[src/rtl/reg_bus_arbiter.sv]
// reg_bus_arbiter: round-robin arbiter sharing one register bus among NREQ requesters,
// with a bounded wait for the target acknowledge and an error completion on timeout.
module reg_bus_arbiter #(
    parameter int NREQ    = 4,
    parameter int AW      = 11,
    parameter int DW      = 32,
    parameter int TIMEOUT = 255
) (
    input  logic                     sys_clk,
    input  logic                     sys_reset_n,
    input  logic [NREQ-1:0]          req_valid,
    input  logic [NREQ-1:0]          req_write,
    input  logic [NREQ*AW-1:0]       req_addr,
    input  logic [NREQ*DW-1:0]       req_wdata,
    output logic [NREQ-1:0]          req_ack,
    output logic [DW-1:0]            req_rdata,
    output logic                     req_err,
    output logic                     reg_cs,
    output logic                     reg_write,
    output logic [AW-1:0]            reg_addr,
    output logic [DW-1:0]            reg_wdata,
    input  logic [DW-1:0]            reg_rdata,
    input  logic                     reg_ack,
    output logic [$clog2(NREQ)-1:0]  grant_id,
    output logic                     busy
);
    localparam int GW = $clog2(NREQ);
    localparam int CW = $clog2(TIMEOUT + 1);
    typedef enum logic [1:0] {IDLE, ISSUE, WAIT, DONE} state_t;
    state_t          state_q;
    logic [GW-1:0]   grant_q, last_q, pick_d, idx;
    logic            pick_vld_d;
    logic [CW-1:0]   cnt_q;
    logic [NREQ-1:0] req_ack_q, ack_vec;
    logic [DW-1:0]   req_rdata_q, reg_wdata_q;
    logic [AW-1:0]   reg_addr_q;
    logic            req_err_q, reg_cs_q, reg_write_q, busy_q;
    // Walk downward so the closest requester after last_q wins; i = NREQ revisits last_q itself.
    always_comb begin
        pick_d = last_q;
        pick_vld_d = 1'b0;
        idx = last_q;
        for (int i = NREQ; i >= 1; i--) begin
            idx = last_q + GW'(i);
            if (req_valid[idx]) begin
                pick_d = idx;
                pick_vld_d = 1'b1;
            end
        end
        ack_vec = NREQ'(1) << grant_q;
    end
    always_ff @(posedge sys_clk) begin
        if (!sys_reset_n) begin
            state_q     <= IDLE;
            last_q      <= GW'(NREQ - 1);
            grant_q     <= '0;
            cnt_q       <= '0;
            req_ack_q   <= '0;
            req_err_q   <= 1'b0;
            req_rdata_q <= '0;
            reg_cs_q    <= 1'b0;
            reg_write_q <= 1'b0;
            reg_addr_q  <= '0;
            reg_wdata_q <= '0;
            busy_q      <= 1'b0;
        end else begin
            req_ack_q <= '0;
            req_err_q <= 1'b0;
            reg_cs_q  <= 1'b0;
            case (state_q)
                IDLE: if (pick_vld_d) begin
                    grant_q     <= pick_d;
                    reg_write_q <= req_write[pick_d];
                    reg_addr_q  <= req_addr[int'(pick_d)*AW +: AW];
                    reg_wdata_q <= req_wdata[int'(pick_d)*DW +: DW];
                    reg_cs_q    <= 1'b1;
                    busy_q      <= 1'b1;
                    state_q     <= ISSUE;
                end
                ISSUE, WAIT: begin
                    cnt_q <= (state_q == ISSUE) ? '0 : (reg_ack ? cnt_q : cnt_q + 1'b1);
                    if (reg_ack) begin
                        req_rdata_q <= reg_rdata;
                        req_ack_q   <= ack_vec;
                        state_q     <= DONE;
                    end else if (state_q == ISSUE) begin
                        state_q <= WAIT;
                    end else if (cnt_q == CW'(TIMEOUT - 1)) begin
                        req_rdata_q <= '0;
                        req_err_q   <= 1'b1;
                        req_ack_q   <= ack_vec;
                        state_q     <= DONE;
                    end
                end
                default: begin
                    last_q  <= grant_q;
                    busy_q  <= 1'b0;
                    state_q <= IDLE;
                end
            endcase
        end
    end
    assign req_ack   = req_ack_q;
    assign req_rdata = req_rdata_q;
    assign req_err   = req_err_q;
    assign reg_cs    = reg_cs_q;
    assign reg_write = reg_write_q;
    assign reg_addr  = reg_addr_q;
    assign reg_wdata = reg_wdata_q;
    assign grant_id  = grant_q;
    assign busy      = busy_q;
endmodule

[config.mk]
export PLATFORM = ihp-sg13g2
export DESIGN_NAME = reg_bus_arbiter
export DESIGN_NICKNAME = d
export VERILOG_FILES = /design/src/rtl/reg_bus_arbiter.sv
export SDC_FILE = /design/constraint.sdc
export NUM_CORES = 1
export LEC_CHECK = 0
export ABC_AREA = 1
export BUFFER_PORTS_ARGS = -buffer_cell sg13g2_buf_2
export CAP_MARGIN = 20
export CORE_MARGIN = 22
export CORE_UTILIZATION = 40
export CTS_BUF_LIST = sg13g2_buf_8
export CTS_CLUSTER_SIZE = 8
export DETAILED_ROUTE_END_ITERATION = 6
export PLACE_DENSITY = 0.77
export SLEW_MARGIN = 20
export SYNTH_ARGS = -nofsm -noshare
export SYNTH_HDL_FRONTEND = slang
export SYNTH_SLANG_ARGS = --single-unit
[constraint.sdc]
create_clock -name sys_clk -period 3.6 [get_ports sys_clk]
set_input_delay 0.72 -clock sys_clk [delete_from_list [all_inputs] [get_ports sys_clk]]
set_output_delay 0.72 -clock sys_clk [all_outputs]
set_load 0.1 [all_outputs]
==> impl_metrics.py, run 1 <==
metrics = {
    "routing": {
        "num_vias": 6201,
        "metal4_length_um": 801,
        "firstDrtPassIters": 4,
        "wl_metal2_mm": 15.8,
        "routedWlPerCell_um": 24.9,
        "dr_wl_metal3_mm": 13.4,
        "drcViolationCount": 0,
        "drt_iter0_drc": 321,
        "ant_nets": 0,
        "vias_per_cell": 5.15,
        "wl_mm": 30.0,
    },
    "cts": {
        "clockBufferDepth": 2,
        "cts_sinks": 97,
        "cts_hold_buf": 0,
        "ctsResizeCount": 0,
        "cts_buffers": 17,
        "clkTransAtPathRegs_ns": 0.03,
        "cts_tree": "done",
        "post-cts-setup-buffers": 0,
        "cts-root-buf": "buf_8",
        "htree_levels": 4,
        "clk_latency_ns": 0.23,
    },
    "setup_path": {
        "cp_common_cell": "buf_1",
        "cp_slowest_cell": "nand3_1",
        "r2r-start": "last_q[0]",
        "cp_data_arrival_time_ns": 2.61,
        "cp.required_ns": 3.71,
        "timing.reg2reg.setup_slack_ns": 1.18,
        "critical_path.cell_chain": "buf_2 -> nand2_1 -> nand2_2 -> nand2_2 -> and2_2 -> nand3_1 -> nand2_2 -> buf_1 -> buf_1 -> buf_1 -> buf_1 -> nand2_1 -> nand3_1 -> nand2b_1 -> nor2b_1",
        "setup.worst_path.start": "req_valid[2]",
        "cp_max_fo": 8,
        "reg2regPathDepth": 15,
        "crit_type": "in2reg",
        "worst_path_largest_cell_delay_ns": 0.30,
        "r2r_end": "reg_wdata[14]",
        "startpoint_type": "input pin",
        "critPathCaptureType": "flop",
    },
    "yosys": {
        "yosysUniqueCellTypes": 30,
        "synth_cells": 754,
        "yosysSeqAreaShare_pct": 43.9,
        "yosysTopAreaCell": "dfrbpq_1",
        "synthMostInstantiatedCell": "nand2_1",
        "syn_area_per_cell_um2": 14.4,
        "ys_warn_count": 1,
        "synth_commonest_cells": "nand2_1, nand3_1, dfrbpq_1",
        "synthDominantCellAreaShare_pct": 43.9,
        "yosys-top-cells-area": "dfrbpq_1, nand2_1, nand3_1, buf_8, nor2_1",
        "synth-seq-cells": 97,
        "synthFlopType": "dfrbpq_1",
        "syn_area_um2": 10800,
    },
    "timing": {
        "finalSetupTns_ns": 0,
        "fin_ws_ns": 1.10,
        "skew_ns": 0.00431,
        "slew_viol_final": 0,
        "slew_headroom_pct": 84.9,
        "period_needed_ns": 2.50,
        "timing.hold.ws_ns": 0.309,
        "drv_fanout": 1,
        "fmax_mhz": 399,
        "rsz0062_at_grt": "no",
        "setup_violations": 0,
        "finalHoldViolCount": 0,
        "finalCritPeriodShare_pct": 69.5,
        "tightest_slew_ns": 0.380,
    },
    "power_and_ir_drop": {
        "seq_power_share_pct": 45.5,
        "power_density_nw_per_um2": 263,
        "combPwrFrac_pct": 37.6,
        "clkPwrFrac_pct": 16.8,
        "netSwitchingPower_mw": 1.38,
        "sw_frac_of_total_pct": 36.3,
        "internal_power_mw": 2.42,
        "p_leak_nw": 824,
        "ir_worst_vdd_v": 0.00451,
        "total_power_mw": 3.80,
    },
    "outcome": {
        "violations": "max-fanout violations",
        "run_status": "complete, but fails checks",
    },
    "die": {
        "num_tap_cells": 0,
        "io_pins": 300,
        "die-area_um2": 43500,
        "fp-row-count": 43,
        "core-area_um2": 26700,
        "initial_core_util_pct": 40.6,
        "die-width_um": 209,
        "die_h_um": 209,
    },
    "layout": {
        "fill_cells": 1638,
        "layout-drive-gt1-share_pct": 29.7,
        "synthToLayoutAreaGrowth_pct": 33.3,
        "final_util_pct": 54.1,
        "fin_cells": 1204,
        "diodes": 0,
        "fin_area_um2": 14400,
        "num-nets-final": 1406,
    },
    "hold_path": {
        "worstHoldStart": "cnt_q[4]",
        "min_delay_path_depth": 2,
        "hold_class": "reg2reg",
        "hold_end": "cnt_q[4]",
    },
    "place": {
        "numPortBuffers": 299,
        "dp_slack_ns": 0.858,
        "gp_congestion": 0.619,
        "hpwlAfterDp_mm": 25.4,
        "place_inst": 1172,
        "dpl-instance-area_um2": 14000,
    },
    "global_route": {
        "antenna_found_initial": 0,
        "gr-usage-all-layers_pct": 9.10,
        "grt_pass1_vias": 6575,
        "overflow": 0,
        "grt_start_max_net_pins": 17,
        "grt_pass1_wl_mm": 44.4,
    },
    "job": {
        "maxCapViolations": 0,
    },
}
-- layout by cell type (no fill, tap or decap) --
| cell | count |
|---|---|
| nand2_2 | 23 |
| buf_2 | 299 |
| a22oi_1 | 35 |
| nand2b_1 | 38 |
| o21ai_1 | 41 |
| buf_8 | 17 |
| nor3_2 | 2 |
| and2_2 | 1 |
| nand2b_2 | 9 |
| nor3_1 | 9 |
| nand3b_1 | 10 |
| buf_1 | 80 |
| xnor2_1 | 1 |
| xor2_1 | 1 |
| nor2_2 | 3 |
| tiehi | 97 |
| inv_4 | 2 |
| nor2b_1 | 20 |
| inv_1 | 38 |
| nand2_1 | 169 |
| and2_1 | 1 |
| nand3_1 | 123 |
| inv_8 | 2 |
| nor2_1 | 55 |
| a21oi_1 | 25 |
| dfrbpq_1 | 97 |
| a221oi_1 | 3 |
| nor4_1 | 3 |
-- flip-flops by register name (all words and copies together) (netlist names) --
signal and cells:
state_q 2, req_err 1, busy 1, reg_addr 11, reg_cs 1, last_q 2
reg_wdata 32, grant_id 2, reg_write 1, cnt_q 8, req_rdata 32, req_ack 4
-- logic make-up after synthesis --
| family | after synthesis | share of synthesized area (%) |
|---|---|---|
| AND/OR/NAND/NOR | 466 | 36.7 |
| flip-flops | 97 | 43.9 |
| other | 1 | 0.0670 |
| AO/OA/AOI/OAI | 104 | 9.44 |
| buffers and inverters | 84 | 9.65 |
| XOR/XNOR | 2 | 0.268 |
-- how the worst max path moves through the flow --
stage / to / slack, ns / depth (start not counted)
floorplan: reg_wdata[9] / 1.85 / 14
global placement: reg_wdata[18] / 0.97 / 15
detailed placement: reg_wdata[14] / 0.86 / 15
CTS: reg_wdata[14] / 1.11 / 15
global route: reg_wdata[14] / 0.92 / 15
finish: reg_wdata[14] / 1.10 / 15
-- power by group through the flow --
stage | Combinational (mW) | Sequential (mW) | Clock, mW
6_report | 1.43 | 1.73 | 0.640
3_3_place_gp | 1.42 | 1.74 | 0
2_1_floorplan | 0.652 | 2.26 | 0
5_1_grt | 1.54 | 1.74 | 0.705
4_1_cts | 1.43 | 1.73 | 0.660
3_5_place_dp | 1.43 | 1.75 | 0
-- metal layers --
metal,vias to the layer above,part of all wire [%],GRT usage (%)
Metal3,105,45,14.7
Metal5,-,0,0
Metal4,0,2.7,0.124
Metal2,2724,53,22.5
Metal1,3372,-,-
-- layout make-up --
cell class	count	area (µm²)	share of cell area, %
multi-input cells	572	5030	34.8
flip-flops and latches	97	4750	32.9
repair buffers	379	3290	22.8
tie cells	97	704	4.87
clock buffers	17	401	2.78
inverters	27	183	1.27
clock inverters	15	81.6	0.565
-- critical path: cells and delay by family --
kind,cells,cell delay [ns]
buffers and inverters,5,0.79
and+or+nand+nor,10,1.11
Note: power is estimated with default switching activity, not from simulation.
==> run 2: changes to the inputs <==
PLACE_DENSITY = 0.79   (was 0.77)
clock period = 2.1 ns   (was 3.6 ns; I/O delays follow)
==> impl_metrics.py, run 2 (same netlist as run 1, synthesis figures left out) <==
metrics = {
    "outcome": {
        "run_status": "complete, but fails checks",
        "violations": "max-fanout violations",
    },
    "cts": {
        "cts-root-buf": "buf_8",
        "cts_tree": "done",
        "clockBufferDepth": 2,
        "cts_hold_buf": 0,
        "cts_sinks": 97,
        "htree_levels": 4,
        "clk_latency_ns": 0.24,
        "cts_buffers": 17,
        "clkTransAtPathRegs_ns": 0.03,
        "post-cts-setup-buffers": 0,
        "ctsResizeCount": 0,
    },
    "place": {
        "dp_slack_ns": 0.216,
        "dpl-instance-area_um2": 14000,
        "hpwlAfterDp_mm": 25.7,
        "gp_congestion": 0.619,
        "numPortBuffers": 299,
    },
    "layout": {
        "final_common_cell": "buf_2",
        "diodes": 0,
        "fin_area_um2": 14500,
        "layout-drive-gt1-share_pct": 30.6,
        "synthToLayoutAreaGrowth_pct": 33.9,
        "layout_common_cells": "buf_2, nand2_1, nand3_1, dfrbpq_1, tiehi",
        "fill_cells": 1552,
        "num-nets-final": 1410,
    },
    "die": {
        "initial_core_util_pct": 40.6,
        "fp-row-count": 43,
        "die_h_um": 209,
        "io_pins": 300,
        "die-area_um2": 43500,
        "core-area_um2": 26700,
        "die-width_um": 209,
        "num_tap_cells": 0,
    },
    "timing": {
        "skew_ns": 0.00729,
        "finalCritPeriodShare_pct": 88.0,
        "rsz0062_at_grt": "no",
        "fmax_mhz": 541,
        "fin_ws_ns": 0.251,
        "setup_violations": 0,
        "period_needed_ns": 1.85,
        "tightest_slew_ns": 0.354,
        "finalSetupTns_ns": 0,
        "slew_viol_final": 0,
        "timing.hold.ws_ns": 0.312,
        "finalHoldViolCount": 0,
        "slew_headroom_pct": 85.9,
        "drv_fanout": 1,
    },
    "setup_path": {
        "critical_path.cell_chain": "buf_1 -> inv_8 -> nand2_2 -> nand2_2 -> nand2_2 -> and2_2 -> nand3_1 -> nand2_2 -> buf_1 -> buf_1 -> nand2_1 -> nand3_1 -> nand2_1 -> a21oi_1",
        "reg2regPathDepth": 14,
        "cp.required_ns": 2.21,
        "cp_common_cell": "nand2_2",
        "timing.reg2reg.setup_slack_ns": 0.25,
        "startpoint_type": "flop",
        "cp_max_fo": 8,
        "cp_data_arrival_time_ns": 1.96,
        "r2r-start": "last_q[0]",
        "cp_slowest_cell": "dfrbpq_1",
        "critPathCaptureType": "flop",
        "crit_type": "reg2reg",
        "worst_path_largest_cell_delay_ns": 0.25,
        "r2r_end": "reg_wdata[17]",
    },
    "global_route": {
        "gr-usage-all-layers_pct": 9.09,
        "busiest_layer": "Metal2",
        "grt_util_metal2_pct": 22.1,
        "overflow": 0,
        "metal4_usage_pct": 0.341,
        "grt_pass1_wl_mm": 44.3,
        "grt_pass1_vias": 6477,
        "grt_use_metal3_pct": 14.8,
        "antenna_found_initial": 0,
        "grt_start_max_net_pins": 17,
    },
    "hold_path": {
        "worstHoldStart": "cnt_q[4]",
        "min_delay_path_depth": 2,
        "hold_end": "cnt_q[4]",
        "hold_class": "reg2reg",
    },
    "routing": {
        "routedWlPerCell_um": 25.0,
        "vias_per_cell": 5.25,
        "num_vias": 6347,
        "dr_wl_metal3_mm": 13.7,
        "ant_nets": 0,
        "wl_metal2_mm": 15.5,
        "firstDrtPassIters": 4,
        "wl_mm": 30.2,
        "metal4_length_um": 963,
        "drt_iter0_drc": 284,
        "drcViolationCount": 0,
    },
    "power_and_ir_drop": {
        "sw_frac_of_total_pct": 36.4,
        "ir_worst_vdd_v": 0.00719,
        "netSwitchingPower_mw": 2.38,
        "internal_power_mw": 4.17,
        "combPwrFrac_pct": 37.9,
        "clkPwrFrac_pct": 16.8,
        "p_leak_nw": 838,
        "power_density_nw_per_um2": 452,
        "seq_power_share_pct": 45.3,
    },
    "job": {
        "maxCapViolations": 0,
    },
}
-- run 2: cell count changes in the layout (fill, tap and decap cells not counted) --
cell | previous run | this run
buf_2 | 299 | 310
buf_1 | 80 | 72
buf_4 | 0 | 1
-- run 2: final cells by class --
class                   count  area (µm²)  share of cell area, %
clock buffers              17         401                   2.77
repair buffers            383        3350                   23.1
inverters                  27         183                   1.26
tie cells                  97         704                   4.86
flip-flops and latches     97        4750                   32.8
multi-input cells         572        5030                   34.7
clock inverters            15        81.6                  0.563
-- run 2: worst max-delay path, delay by kind of cell (launching register included) --
family / cells / cell delay (ns)
and+or+nand+nor: 9 / 0.87
AOI/OAI and AO/OA: 1 / 0.07
buffers and inverters: 4 / 0.54
DFF: 1 / 0.25
-- run 2: how the worst max path moves through the flow --
stage | cells after the start | slack [ns] | start | end
3_3_place_gp | 10 | 0.25 | req_valid[1] | reg_wdata[8]
4_1_cts | 14 | 0.24 | last_q[0] | reg_wdata[4]
6_report | 14 | 0.25 | last_q[0] | reg_wdata[17]
3_5_place_dp | 13 | 0.22 | req_valid[2] | reg_wdata[17]
5_1_grt | 15 | 0.04 | last_q[0] | reg_wdata[7]
2_1_floorplan | 14 | 0.65 | req_valid[2] | reg_wdata[9]
-- run 2: through the flow --
step                      power (mW)  util, %  std cells
final                           6.55     54.3       1208
after global routing            6.84     54.3       1208
after CTS                       6.58     54.3       1208
after detailed placement        5.47     52.5       1176
after global placement          5.44     52.5       1176
after floorplan                 5.00        -        850
-- run 2: power groups by stage --
stage	clock network (mW)	logic (mW)	registers, mW
5_1_grt	1.19	2.66	2.99
3_3_place_gp	0	2.45	2.99
2_1_floorplan	0	1.12	3.88
4_1_cts	1.13	2.48	2.97
3_5_place_dp	0	2.47	3.00
6_report	1.10	2.48	2.97
-- run 2: per-layer routing --
layer	part of all wire, %	vias to the layer above
Metal1	-	3393
Metal2	51	2827
Metal3	45	127
Metal4	3.2	0
Metal5	0	-
